**config.mk**
```make
export PLATFORM = ihp-sg13g2
export DESIGN_NAME = sub_serial_4bit
export DESIGN_NICKNAME = d
export VERILOG_FILES = /design/src/rtl/arith_pkg.sv /design/src/rtl/sub1bitpri.sv /design/src/rtl/sub_serial_4bit.sv
export SDC_FILE = /design/constraint.sdc
export NUM_CORES = 1
export LEC_CHECK = 0
export ABC_AREA = 1
export BUFFER_PORTS_ARGS = -buffer_cell sg13g2_buf_2
export CAP_MARGIN = 20
export CORE_MARGIN = 20
export CORE_UTILIZATION = 40
export DETAILED_ROUTE_END_ITERATION = 8
export HOLD_SLACK_MARGIN = 0.12
export PLACE_DENSITY_LB_ADDON = 0.25
export REMOVE_ABC_BUFFERS = 1
export SLEW_MARGIN = 5
export SYNTH_ARGS = -nofsm -noshare
export SYNTH_HDL_FRONTEND = slang
export SYNTH_HIERARCHICAL = 1
export SYNTH_SLANG_ARGS = --single-unit
```
**constraint.sdc**
```tcl
create_clock -name clk -period 0.8 [get_ports clk]
set_input_delay 0 -clock clk [delete_from_list [all_inputs] [get_ports clk]]
set_output_delay 0 -clock clk [all_outputs]
set_load 0.05 [all_outputs]
```
**src/rtl/arith_pkg.sv**
```systemverilog
// Shared definitions for the arithmetic lab datapath (adder and serial subtractor).
package arith_pkg;

  localparam int ARITH_W_DEFAULT = 4;

  typedef enum logic [1:0] {
    IDLE = 2'd0,
    RUN  = 2'd1,
    DONE = 2'd2
  } sub_state_t;

endpackage

```
**src/rtl/sub1bitpri.sv**
```systemverilog
// Combinational 1-bit full subtractor cell: D = A - B - Bin, with borrow out.
module sub1bitpri (
  input  logic A,
  input  logic B,
  input  logic Bin,
  output logic Bout,
  output logic D
);

  assign D    = A ^ B ^ Bin;
  assign Bout = (~A & B) | (~(A ^ B) & Bin);

endmodule

```
**src/rtl/sub_serial_4bit.sv**
```systemverilog
// Bit-serial two's-complement subtractor n1 - n2, LSB first, one bit per clock,
// with start/busy/done handshake and held result/borrow/overflow outputs.
module sub_serial_4bit
  import arith_pkg::*;
#(
  parameter int WIDTH = ARITH_W_DEFAULT
) (
  input  logic             clk,
  input  logic             rst_n,
  input  logic             start,
  input  logic [WIDTH-1:0] n1,
  input  logic [WIDTH-1:0] n2,
  output logic             busy,
  output logic             done,
  output logic [WIDTH-1:0] So,
  output logic             Bo,
  output logic             Ov
);

  localparam int CW = $clog2(WIDTH);
  localparam logic [CW-1:0] LAST = CW'(WIDTH - 1);

  sub_state_t       state_q, state_d;
  logic [CW-1:0]    cnt_q, cnt_d;
  logic [WIDTH-1:0] a_q, a_d;
  logic [WIDTH-1:0] b_q, b_d;
  logic [WIDTH-1:0] res_q, res_d;
  logic             bor_q, bor_d;
  logic             n1m_q, n1m_d;
  logic             n2m_q, n2m_d;
  logic [WIDTH-1:0] so_q, so_d;
  logic             bo_q, bo_d;
  logic             ov_q, ov_d;
  logic             busy_q, done_q;
  logic             bit_d, bit_bout;

  sub1bitpri u_cell (
    .A    (a_q[0]),
    .B    (b_q[0]),
    .Bin  (bor_q),
    .Bout (bit_bout),
    .D    (bit_d)
  );

  always_comb begin
    state_d = state_q;
    cnt_d   = cnt_q;
    a_d     = a_q;
    b_d     = b_q;
    res_d   = res_q;
    bor_d   = bor_q;
    n1m_d   = n1m_q;
    n2m_d   = n2m_q;
    so_d    = so_q;
    bo_d    = bo_q;
    ov_d    = ov_q;
    unique case (state_q)
      IDLE, DONE: begin
        if (start) begin
          a_d     = n1;
          b_d     = n2;
          n1m_d   = n1[WIDTH-1];
          n2m_d   = n2[WIDTH-1];
          bor_d   = 1'b0;
          cnt_d   = '0;
          state_d = RUN;
        end else begin
          state_d = IDLE;
        end
      end
      RUN: begin
        a_d   = a_q >> 1;
        b_d   = b_q >> 1;
        bor_d = bit_bout;
        res_d = {bit_d, res_q[WIDTH-1:1]};
        cnt_d = cnt_q + CW'(1);
        // Outputs change only on the final bit so partial results never show.
        if (cnt_q == LAST) begin
          so_d    = {bit_d, res_q[WIDTH-1:1]};
          bo_d    = bit_bout;
          ov_d    = (n1m_q != n2m_q) && (bit_d != n1m_q);
          state_d = DONE;
        end
      end
      default: state_d = IDLE;
    endcase
  end

  always_ff @(posedge clk or negedge rst_n) begin
    if (!rst_n) begin
      state_q <= IDLE;
      cnt_q   <= '0;
      so_q    <= '0;
      bo_q    <= 1'b0;
      ov_q    <= 1'b0;
      busy_q  <= 1'b0;
      done_q  <= 1'b0;
    end else begin
      state_q <= state_d;
      cnt_q   <= cnt_d;
      so_q    <= so_d;
      bo_q    <= bo_d;
      ov_q    <= ov_d;
      busy_q  <= (state_d == RUN);
      done_q  <= (state_d == DONE);
    end
  end

  // Datapath registers are always loaded on accept before use, so no reset.
  always_ff @(posedge clk) begin
    a_q   <= a_d;
    b_q   <= b_d;
    res_q <= res_d;
    bor_q <= bor_d;
    n1m_q <= n1m_d;
    n2m_q <= n2m_d;
  end

  assign busy = busy_q;
  assign done = done_q;
  assign So   = so_q;
  assign Bo   = bo_q;
  assign Ov   = ov_q;

endmodule

```
[Word-level counts from Yosys, hierarchy flattened]
Index checks and enable logic that the tools add are counted.
Operators by class
  eq/ne operators: 8
  reduce and logical (&&, ||, !) cells: 7
  multiplexer cells: 11
  add/subtract/negate cells: 1
  bitwise gates (word level): 7
Operators with widths (count)
  $pmux 4 s2: 2
  $mux 4: 2
  $pmux 2 s2: 2
  $eq 2x2->1 const B: 3
  $reduce_and 2->1: 3
  $eq 2x1->1 const B: 2
  $mux 2: 2
  $add 2x1->2 const B: 1
  $and 1x1->1: 2
  $logic_not 2->1: 1
  $mux 1: 2
  $ne 1x1->1: 2
  $ne 2x2->1 const B: 1
  $not 1->1: 2
  $pmux 1 s2: 1
  $reduce_bool 2->1: 1
  $reduce_or 2->1: 1
  $xor 1x1->1: 2
  $logic_and 1x1->1: 1
  $or 1x1->1: 1
Word-level totals
  input port bits: 11
  bits in registers: 27

[Depth between registers and ports, before layout]
Gate-level depths: netlist of the first run.
  depth in word-level cells: 5
  depth in mapped cells: 9
  gate-level depth less buffers: 9

[Modules after synthesis]
Netlist of the first run, hierarchy kept.
By module, submodules not included
  sub_serial_4bit: area an instance 1952.3 µm², cells an instance 120, times used 1
  sub1bitpri: area an instance 88.9 µm², cells an instance 11, times used 1

[Worst setup path after synthesis of the first run]
OpenSTA, ideal clock, no wires.
  kind: reg-to-reg
  start point: register, netlist name busy
  end point: register so_q[2], in the netlist So[2]
  stages on the path, launching flop included: 6
  data arrival time: 829 ps
  clock period less this slack: 951 ps
  slack: -151 ps
  required time: 678 ps
  cells stage by stage: dfrbpq_1 -> nand2_2 -> nor2_2 -> buf_8 -> nor2_2 -> a21oi_2
RTL lines
  end signal, assigned: RTL line sub_serial_4bit.sv:93  | so_q <= '0;
  end signal, assigned: RTL line sub_serial_4bit.sv:101  | so_q <= so_d;
  end, declared: RTL line sub_serial_4bit.sv:31  | logic [WIDTH-1:0] so_q, so_d;

[Final worst setup path of the first run]
  start point: register a_q[0]
  end point: register ov_q, in the netlist Ov
Between the ends
  longest elaborated chain between the ends: 4
Ends and longest elaborated chain
  start, declared: RTL line sub_serial_4bit.sv:25  | logic [WIDTH-1:0] a_q, a_d;
  start signal, assigned: RTL line sub_serial_4bit.sv:111  | a_q <= a_d;
  $xor 1x1->1 (2 in a row): RTL line sub1bitpri.sv:10  | assign D = A ^ B ^ Bin;
  via bit_d: RTL line sub_serial_4bit.sv:35  | logic bit_d, bit_bout;
  $ne 1x1->1: RTL line sub_serial_4bit.sv:81  | ov_d = (n1m_q != n2m_q) && (bit_d != n1m_q);
  $logic_and 1x1->1: RTL line sub_serial_4bit.sv:81
  end signal, assigned: RTL line sub_serial_4bit.sv:103  | ov_q <= ov_d;
  end, declared: RTL line sub_serial_4bit.sv:33  | logic ov_q, ov_d;
The timed path passes the listed nets, and every way through them passes these cells.
A chain may end at the register's enable or synchronous reset.

==> metrics, run 1 <==
Syn-to-layout area delta=29.7%; hold crit path type=in2reg; crit path cell chain=inv_4 -> nand2_2 -> nand3_1 -> nand2_2 -> inv_2 -> nand3_1 -> nand2_1 -> nand2_2 -> nand2_1; Design Area, Final=between 2000 and 3000 µm²; Final Skew=around 0.0038 ns; Lkg Pwr=0.151 µW; Pwr Density=1850 nW/µm²; Initial DRT Pass Iterations=4; Die Area=12400 µm²; multi-input combinational cell area=between 700 and 800 µm²; Row Count=18; max_slew headroom=94.9%; R2R setup slack=around 0.0094 ns; Design Power=4900 µW; synthesized cell area=between 2000 and 2500 µm²; Synth Warn #=4; DRC=0; Final Max Tran Viols=0; Slowest-stage cell, CP=dfrbpq_2; gp weighted congestion=around 0.48; total global routing overflow=0; I/O pins=19; Data arrival, critical path=around 0.87 ns; Initial Utilization=42.2%; initial antenna violation count=0; slew of the pin with the lowest slew margin=roughly 0.13 ns; placed cell areas=approximately 2400 µm²; htree depth=2; fmax=around 1300 MHz; CP Max Fanout=4; crit-path max cell delay=around 0.22 ns; Tap Count=0; clock buffer depth=2; period utilization=98.8%; WL per Instance=roughly 18 µm; fin crit period=around 0.79 ns; crit end category=register; peak supply drop=around 13000 µV; ant diodes=0; status=finished clean; DR iter-0 viols=25; # setup viols final=0; clk slew on worst S/H paths=about 0.04 ns; overall routing resource usage=4.31%; Max Cap Viol=0; Crit path required time=0.88 ns; Synth Register Bits=24; FF/Latch Area=between 1000 and 1500 µm²; Setup CP Type=reg2reg; pin count of the biggest net entering global routing=9; CTS tree=done; final hold violation count=0; DRT Wirelength=about 3500 µm; worst skew pair latency=0.19 ns; vias post-DR=between 900 and 1000; register area share after synthesis=between 50% and 60%; drt via density=4.99; HPWL Detailed=~2700 µm; RSZ-0062 raised after global routing=yes; DRT antenna net count=0; distinct cell type count after synthesis=18; number of global-route vias before repair=between 900 and 1000; most used cell, CP=nand2_2; Root Buffer=buf_4; # nets final=200; total CTS buffers=5; Post-Synthesis Cells=131; first-pass GRT wire length=between 5000 and 6000 µm; max-fanout violation count=0; die extent in x=111 µm; port bufs=18; Core ar.=4830 µm²; layout cell share with drive strength beyond 1=26.7%; Avg Cell Area, Syn=about 16 µm²; CTS sink cnt=24; Filler cells=between 200 and 300; startpoint types=register; Chip Height=between 100 and 150 µm
## sequential cells by signal, summed over array words and instances (netlist names)
register and cells:
So 4, n1m_q 1, Bo 1, busy 1, b_q 4, done 1
bor_q 1, n2m_q 1, res_q 3, a_q 4, cnt_q 2, Ov 1
## kinds of logic after synthesis
group                  share of synthesized area, %
AO/OA/AOI/OAI                                  7.56
buffers and inverters                          7.56
flip-flops                                     57.6
other                                         0.356
AND/OR/NAND/NOR                                26.9
## synthesized netlist by cell type
cell type   n  area [µm²]
tiehi       1        7.26
a21o_1      1        12.7
nor2_2      2        21.8
nor2_1      4        29.0
nand2_1    46         334
buf_8       1        23.6
nand2b_1    1        9.07
inv_4       1        10.9
a21oi_2     1        14.5
inv_1      15        81.6
buf_4       1        14.5
nand2_2     6        65.3
nand3_1    10        90.7
a21oi_1     4        36.3
buf_2       1        9.07
o21ai_1    10        90.7
dfrbpq_1   24        1180
inv_2       2        14.5
## worst paths after layout
| kind | depth (start not counted) | start | end |
|---|---|---|---|
| max | 9 | a_q[0] | Ov |
| min | 5 | start | cnt_q[1] |
| max reg2reg | 9 | a_q[0] | Ov |
| min reg2reg | 2 | cnt_q[1] | cnt_q[1] |
| max in group asynchronous | 3 | rst_n | cnt_q[1] |
| min in group asynchronous | 2 | rst_n | So[0] |
## final cells by class
| class | instances | area share [%] |
|---|---|---|
| clock buffers | 5 | 2.74 |
| inverters | 18 | 4.32 |
| multi-input cells | 85 | 27.4 |
| flip-flops and latches | 24 | 44.6 |
| tie cells | 14 | 3.84 |
| repair buffers | 41 | 17.1 |
## per-layer routing
layer	wire length (µm)	global-route usage, %	up-vias
Metal2	2130	12.7	396
Metal3	1290	5.56	10
Metal1	-	-	527
Metal5	0	0	-
Metal4	32	0	0
## metrics by stage
stage | utilization (%) | cells | hold WS [ns] | setup TNS [ns] | setup WS, ns
6_report | 54.8 | 187 | 0.104 | 0 | 0.00938
5_1_grt | 54.8 | 187 | 0.119 | -0.186 | -0.0481
4_1_cts | 53.5 | 185 | 0.133 | -0.000527 | -0.000527
3_5_place_dp | 48.8 | 171 | 0.181 | -0.0708 | -0.0355
3_3_place_gp | 48.8 | 171 | 0.181 | -0.00270 | -0.00270
2_1_floorplan | - | 141 | 0.0970 | -5.84 | -0.355
## power by group
part           switching (µW)  internal, µW
registers                 200          2400
clock network             239           230
logic                    1140           686
total                    1580          3320
## critical path: cells and delay by family, from the launching register on
family / cells / cell delay [ns]
flip-flops: 1 / 0.22
AND/OR/NAND/NOR: 7 / 0.39
buffers and inverters: 2 / 0.06
## cell usage in the layout (no fill, tap or decap)
master	count
nand2b_2	1
o21ai_1	10
nand2_2	9
buf_1	9
tiehi	14
inv_4	2
dlygate4sd3_1	9
nand3_1	10
dfrbpq_1	21
dfrbpq_2	3
buf_2	19
nand2_1	43
buf_8	1
buf_4	8
inv_2	3
nor2_2	2
a21o_1	1
nor2_1	4
a21oi_2	2
a21oi_1	3
inv_1	13
## what timing repair did
item                                    4_1_cts  5_1_grt
pin swaps                                     0        4
endpoints found under the hold margin        12        0
setup buffers                                 0        2
endpoints found under the setup margin        4       14
gates cloned                                  0        0
hold buffers                                  9        0
gates resized for setup                       4       12
Power figures use the tool's default switching activity.
==> inputs of run 2 (changes only) <==
BUFFER_PORTS_ARGS = not set   (was -buffer_cell sg13g2_buf_2)
DONT_BUFFER_PORTS = 1   (was not set)
REMOVE_ABC_BUFFERS = not set   (was 1)
==> metrics, run 2 (same netlist as run 1, synthesis figures left out) <==
crit path cell chain=inv_2 -> nand2_2 -> nand3_1 -> nand2_2 -> inv_2 -> nand3_1 -> nand2_1 -> nand2_2 -> nand2_2 (was inv_4 -> nand2_2 -> nand3_1 -> nand2_2 -> inv_2 -> nand3_1 -> nand2_1 -> nand2_2 -> nand2_1); # nets final=189 (was 200); Pwr Density=1900 nW/µm² (was 1850 nW/µm²); Reg2Reg Launch Point=a_q[0] (unchanged); port bufs=0 (was 18); DR iter-0 viols=59 (was 25); crit end category=register (unchanged); peak supply drop=16500 µV (was 12900 µV); overall routing resource usage=4.07% (was 4.31%); Post-Layout Cell Count=179 (was 187); Design Power=4820 µW (was 4900 µW); CP Max Fanout=4 (unchanged); hold crit path type=reg2reg (was in2reg); Metal4 wire length=27 µm (was 32 µm); number of global-route vias before repair=957 (was 939); Initial DRT Pass Iterations=4 (unchanged); gp weighted congestion=0.467 (was 0.477); pin count of the biggest net entering global routing=11 (was 9); die extent in x=111 µm (unchanged); drt via density=4.88 (was 4.99); WL per Instance=18.2 µm (was 18.5 µm); Lkg Pwr=0.155 µW (was 0.151 µW); CTS tree=done (unchanged); hold depth=2 (was 5); Syn-to-layout area delta=24.4% (was 29.7%); slew of the pin with the lowest slew margin=0.238 ns (was 0.127 ns); startpoint types=register (unchanged); HPWL Detailed=2520 µm (was 2690 µm); initial antenna violation count=0 (unchanged); Final Skew=0.00176 ns (was 0.00379 ns); DRT antenna net count=0 (unchanged); htree depth=2 (unchanged); I/O pins=19 (unchanged); total global routing overflow=0 (unchanged); Data arrival, critical path=0.85 ns (was 0.87 ns); Reg-to-Reg End=Ov (unchanged); vias post-DR=873 (was 933); final hold violation count=0 (unchanged); CTS sink cnt=24 (unchanged); fmax=1310 MHz (was 1260 MHz); max-fanout violation count=0 (unchanged); R2R setup slack=0.03 ns (was 0.009 ns); Metal2 wire length=1930 µm (was 2130 µm); Die Area=12400 µm² (unchanged); crit-path max cell delay=0.21 ns (was 0.22 ns); fin crit period=0.766 ns (was 0.791 ns); worst skew pair latency=0.19 ns (about the same); Slowest-stage cell, CP=dfrbpq_2 (unchanged); RSZ-0062 raised after global routing=yes (unchanged); layout cell share with drive strength beyond 1=19.6% (was 26.7%); DRC=0 (unchanged); Final Max Tran Viols=0 (unchanged); Initial Utilization=42.2% (unchanged); Metal3 routed WL=1300 µm (was 1290 µm); max_slew headroom=90.5% (was 94.9%); DRT Wirelength=3250 µm (was 3450 µm); Setup CP Type=reg2reg (unchanged); ant diodes=0 (unchanged); Tap Count=0 (unchanged); status=finished clean (unchanged); Root Buffer=buf_4 (unchanged); most used cell, CP=nand2_2 (unchanged); # setup viols final=0 (unchanged); clk slew on worst S/H paths=0.05 ns (was 0.04 ns); Core ar.=4830 µm² (unchanged); Max Cap Viol=0 (unchanged); period utilization=95.7% (was 98.8%); Row Count=18 (unchanged); clock buffer depth=2 (unchanged); Chip Height=111 µm (unchanged); WHS Endpoint=cnt_q[1] (unchanged); Crit path required time=0.89 ns (was 0.88 ns); Inst Count DP=158 (was 171); R2R cell count=9 (unchanged); commonest non-fill, non-tap cell in the layout=nand2_1 (unchanged); commonest cells after routing, fill and taps aside=43 x nand2_1, 19 x dfrbpq_1, 16 x buf_1 (was 43 x nand2_1, 21 x dfrbpq_1, 19 x buf_2); Hold Crit Start=cnt_q[1] (was start); first-pass GRT wire length=5470 µm (was 5770 µm); total CTS buffers=5 (unchanged); Min Hold Slack=0.288 ns (was 0.104 ns)
==> run 2: changes by cell type in the layout (fill, tap and decap cells not counted), moves of 2 or more <==
cell,change
buf_1,+7
inv_2,+2
dfrbpq_1,-2
buf_2,-14
dfrbpq_2,+2
==> run 2: per-stage QoR <==
step	utilization [%]	setup WS [ns]	TNS, ns	cell area [µm²]
after CTS	51.4	0.00525	0	2480
after global placement	45.9	0.0241	0	2220
after global routing	52.6	-0.0253	-0.122	2540
after detailed placement	45.9	-0.0150	-0.0150	2220
final	52.6	0.0341	0	2540
after floorplan	-	-0.0201	-0.0359	2140
==> run 2: how the worst max path moves through the flow <==
stage                       from     end  depth (start not counted)
after global placement    a_q[0]      Ov                          9
final                     a_q[0]      Ov                          9
after detailed placement  b_q[0]      Ov                          8
after floorplan             busy   So[2]                          5
after global routing        done  a_q[0]                          7
after CTS                 b_q[0]      Ov                          9
==> run 2: final cells by class <==
cell class                      count  area, µm²
Inverter                           18        112
Fill cell                         288       2290
Timing Repair Buffer               30        332
Clock buffer                        8       94.3
Multi-Input combinational cell     85        715
Sequential cell                    24       1180
Tie cell                           14        102
==> run 2: metal layers <==
metal	GRT usage (%)	share of wire [%]
Metal5	0	0
Metal4	0	0.83
Metal2	11.1	59
Metal3	5.90	40
==> run 2: report_power, final <==
part | total (µW) | switching [µW] | internal (µW)
registers | 2600 | 196 | 2410
logic | 1690 | 1080 | 608
clock network | 535 | 262 | 273
==> run 2: repair_timing <==
action	in CTS	in global routing
setup endpoints to repair	1	16
gates cloned	0	0
gates resized for setup	3	11
hold buffers	10	0
hold endpoints to repair	23	0
pin swaps	0	7
setup buffers	0	2
==> run 2: critical path, delay by kind of cell, from the launching register on <==
kind | cells | cell delay, ns
AND/OR/NAND/NOR | 7 | 0.37
flip-flops | 1 | 0.21
buffers and inverters | 2 | 0.07
==> inputs of run 3 (changes only) <==
ABC_AREA = not set   (was 1)
==> metrics, run 3 <==
Metal3 routed WL=1430 µm (was 1300 µm); final hold violation count=0 (unchanged); crit path cell chain=dlygate4sd3_1 -> nand2_1 -> mux2_1 (was inv_2 -> nand2_2 -> nand3_1 -> nand2_2 -> inv_2 -> nand3_1 -> nand2_1 -> nand2_2 -> nand2_2); first-pass GRT wire length=5540 µm (was 5470 µm); Hold Crit Start=So[1] (was cnt_q[1]); register area share after synthesis=56.0% (was 57.6%); Area contributors post-synth=dfrbpq_1 56%, mux2_1 16%, a21oi_1 5.2% (was dfrbpq_1 58%, nand2_1 16%, nand3_1 4.4%); drt via density=5.41 (was 4.88); top-count cell post-synth=dfrbpq_1 (was nand2_1); htree depth=2 (unchanged); # nets final=164 (was 189); Min Hold Slack=0.316 ns (was 0.288 ns); CTS sink cnt=24 (unchanged); crit-path max cell delay=0.54 ns (was 0.21 ns); Reg2Reg Launch Point=bor_q (was a_q[0]); Crit path required time=0.87 ns (was 0.89 ns); overall routing resource usage=4.12% (was 4.07%); synthesized cell area=2100 µm² (was 2040 µm²); # setup viols final=5 (was 0); crit path buf inv count=1 (was 2); Post-synth top flop=dfrbpq_1 (unchanged); crit end category=register (unchanged); violated checks=fanout limit, setup timing; initial antenna violation count=0 (unchanged); WL per Instance=22.6 µm (was 18.2 µm); Syn-to-layout area delta=23.1% (was 24.4%); Metal4 wire length=7 µm (was 27 µm); final worst slack=-0.0543 ns (was 0.0341 ns); Root Buffer=buf_4 (unchanged); pin count of the biggest net entering global routing=13 (was 11); Avg Cell Area, Syn=20.0 µm² (was 15.6 µm²); Inst Count DP=134 (was 158); Die Area=12700 µm² (was 12400 µm²); Top delay family on crit path=buffers and inverters (was simple AND/OR/NAND/NOR gates); Post-Layout Cell Count=153 (was 179); gp weighted congestion=0.471 (was 0.467); Slowest-stage cell, CP=dlygate4sd3_1 (was dfrbpq_2); Max Cap Viol=0 (unchanged); fin crit period=0.854 ns (was 0.766 ns); final core occ=52.8% (was 52.6%); Final Skew=0.00675 ns (was 0.00176 ns); max-fanout violation count=1 (was 0); ant diodes=0 (unchanged); worst skew pair latency=0.19 ns (about the same); CP Max Fanout=12 (was 4); startpoint types=input port (was register); Tap Count=0 (unchanged); Initial DRT Pass Iterations=4 (unchanged); Yosys top cell area share=56.0% (was 57.6%); CTS tree=done (unchanged); Data arrival, critical path=0.92 ns (was 0.85 ns); HPWL Detailed=2570 µm (was 2520 µm); layout cell share with drive strength beyond 1=10.5% (was 19.6%); Setup CP Type=in2reg (was reg2reg); period utilization=107% (was 95.7%); pre-CTS setup slack=-0.00311 ns (was -0.0150 ns); DR iter-0 viols=63 (was 59); Initial Utilization=42.9% (was 42.2%); commonest cells in the netlist=24 x dfrbpq_1, 18 x mux2_1, 12 x a21oi_1 (was 46 x nand2_1, 24 x dfrbpq_1, 15 x inv_1); Synth Register Bits=24 (unchanged); Synth Warn #=4 (unchanged); commonest cells after routing, fill and taps aside=21 x dfrbpq_1, 20 x buf_1, 18 x mux2_1 (was 43 x nand2_1, 19 x dfrbpq_1, 16 x buf_1); peak supply drop=9610 µV (was 16500 µV); Chip Height=112 µm (was 111 µm); DRT Wirelength=3460 µm (was 3250 µm); Lkg Pwr=0.159 µW (was 0.155 µW); commonest non-fill, non-tap cell in the layout=dfrbpq_1 (was nand2_1); die extent in x=112 µm (was 111 µm); port bufs=0 (unchanged); DRT antenna net count=0 (unchanged); clock buffer depth=2 (unchanged); Final Max Tran Viols=0 (unchanged); DRC=0 (unchanged); slew of the pin with the lowest slew margin=0.293 ns (was 0.238 ns); I/O pins=19 (unchanged); Metal2 wire length=2020 µm (was 1930 µm); Worst Setup SP=start (was a_q[0]); hold crit path type=reg2reg (unchanged); total global routing overflow=0 (unchanged); status=finished with violations (was finished clean); total CTS buffers=5 (unchanged); max_slew headroom=88.3% (was 90.5%); Post-Synthesis Cells=105 (was 131); fmax=1170 MHz (was 1310 MHz); clk slew on worst S/H paths=0.04 ns (was 0.05 ns); cell taking the most area after synthesis=dfrbpq_1 (unchanged); number of global-route vias before repair=870 (was 957); Pwr Density=1930 nW/µm² (was 1900 nW/µm²); distinct cell type count after synthesis=19 (was 18); vias post-DR=828 (was 873); RSZ-0062 raised after global routing=yes (unchanged); Row Count=18 (unchanged); Core ar.=4900 µm² (was 4830 µm²)
==> run 3: cell count changes after synthesis, moves of 8 or more <==
cell	previous run	this run
a21oi_1	4	12
inv_1	15	3
nand3_1	10	0
mux2_1	0	18
nand2_1	46	4
==> run 3: path summary, 6_finish.rpt <==
check | cells after the start | slack (ns) | end
worst max-delay path | 3 | -0.05 | n1m_q
worst min-delay path | 1 | 0.32 | So[1]
worst max register to register | 5 | -0.03 | Ov
worst min register to register | 1 | 0.32 | So[1]
max in group asynchronous | 2 | 0.14 | So[2]
min in group asynchronous | 1 | 0.34 | done
==> run 3: kinds of logic (layout without fill, tap and decap cells) <==
family,count (synthesis),after routing,share of synthesized area [%]
simple gates,26,26,10.7
compound gates,24,24,10.5
flops,24,24,56.0
mux,18,18,15.5
buf+inv,8,43,4.15
xor+xnor,4,4,2.76
other cells,1,14,0.345
==> run 3: metrics by stage <==
| stage | total power (µW) | instance area [µm²] | TNS (ns) |
|---|---|---|---|
| floorplan | 4020 | 2200 | -0.966 |
| global placement | 4390 | 2310 | 0 |
| detailed placement | 4450 | 2310 | -0.00542 |
| CTS | 5020 | 2550 | -0.0622 |
| global route | 5290 | 2590 | -1.11 |
| finish | 5000 | 2590 | -0.190 |
==> run 3: worst register-to-register path: stages (launching register included) <==
cell and delay [ns]:
dfrbpq_1 0.19, xnor2_1 0.10, xnor2_1 0.15, nand3b_1 0.11, o21ai_1 0.05, mux2_1 0.10
==> run 3: report_power, final <==
part           internal (µW)  switching, µW  total, µW
sequential              2450            241       2690
combinational            861            943       1800
clock                    258            249        507
total                   3570           1430       5000
==> run 3: per-layer routing <==
| layer | part of all wire, % | track usage, % | up-vias |
|---|---|---|---|
| Metal4 | 0.20 | 0 | 0 |
| Metal5 | 0 | 0 | - |
| Metal3 | 41 | 6.15 | 4 |
| Metal1 | - | - | 458 |
| Metal2 | 58 | 10.9 | 366 |
==> run 3: timing repair <==
action	4_1_cts	5_1_grt
pin swaps	1	4
hold buffers	9	1
endpoints found under the setup margin	2	8
hold endpoints to repair	24	14
gates cloned	0	0
setup buffers	1	0
resized for setup	1	4
==> run 3: layout make-up <==
cell class	count	area (µm²)
Fill cell	273	2310
Sequential cell	24	1180
Multi-Input combinational cell	72	835
Timing Repair Buffer	33	365
Tie cell	14	102
Clock buffer	7	87.1
Inverter	3	16.3
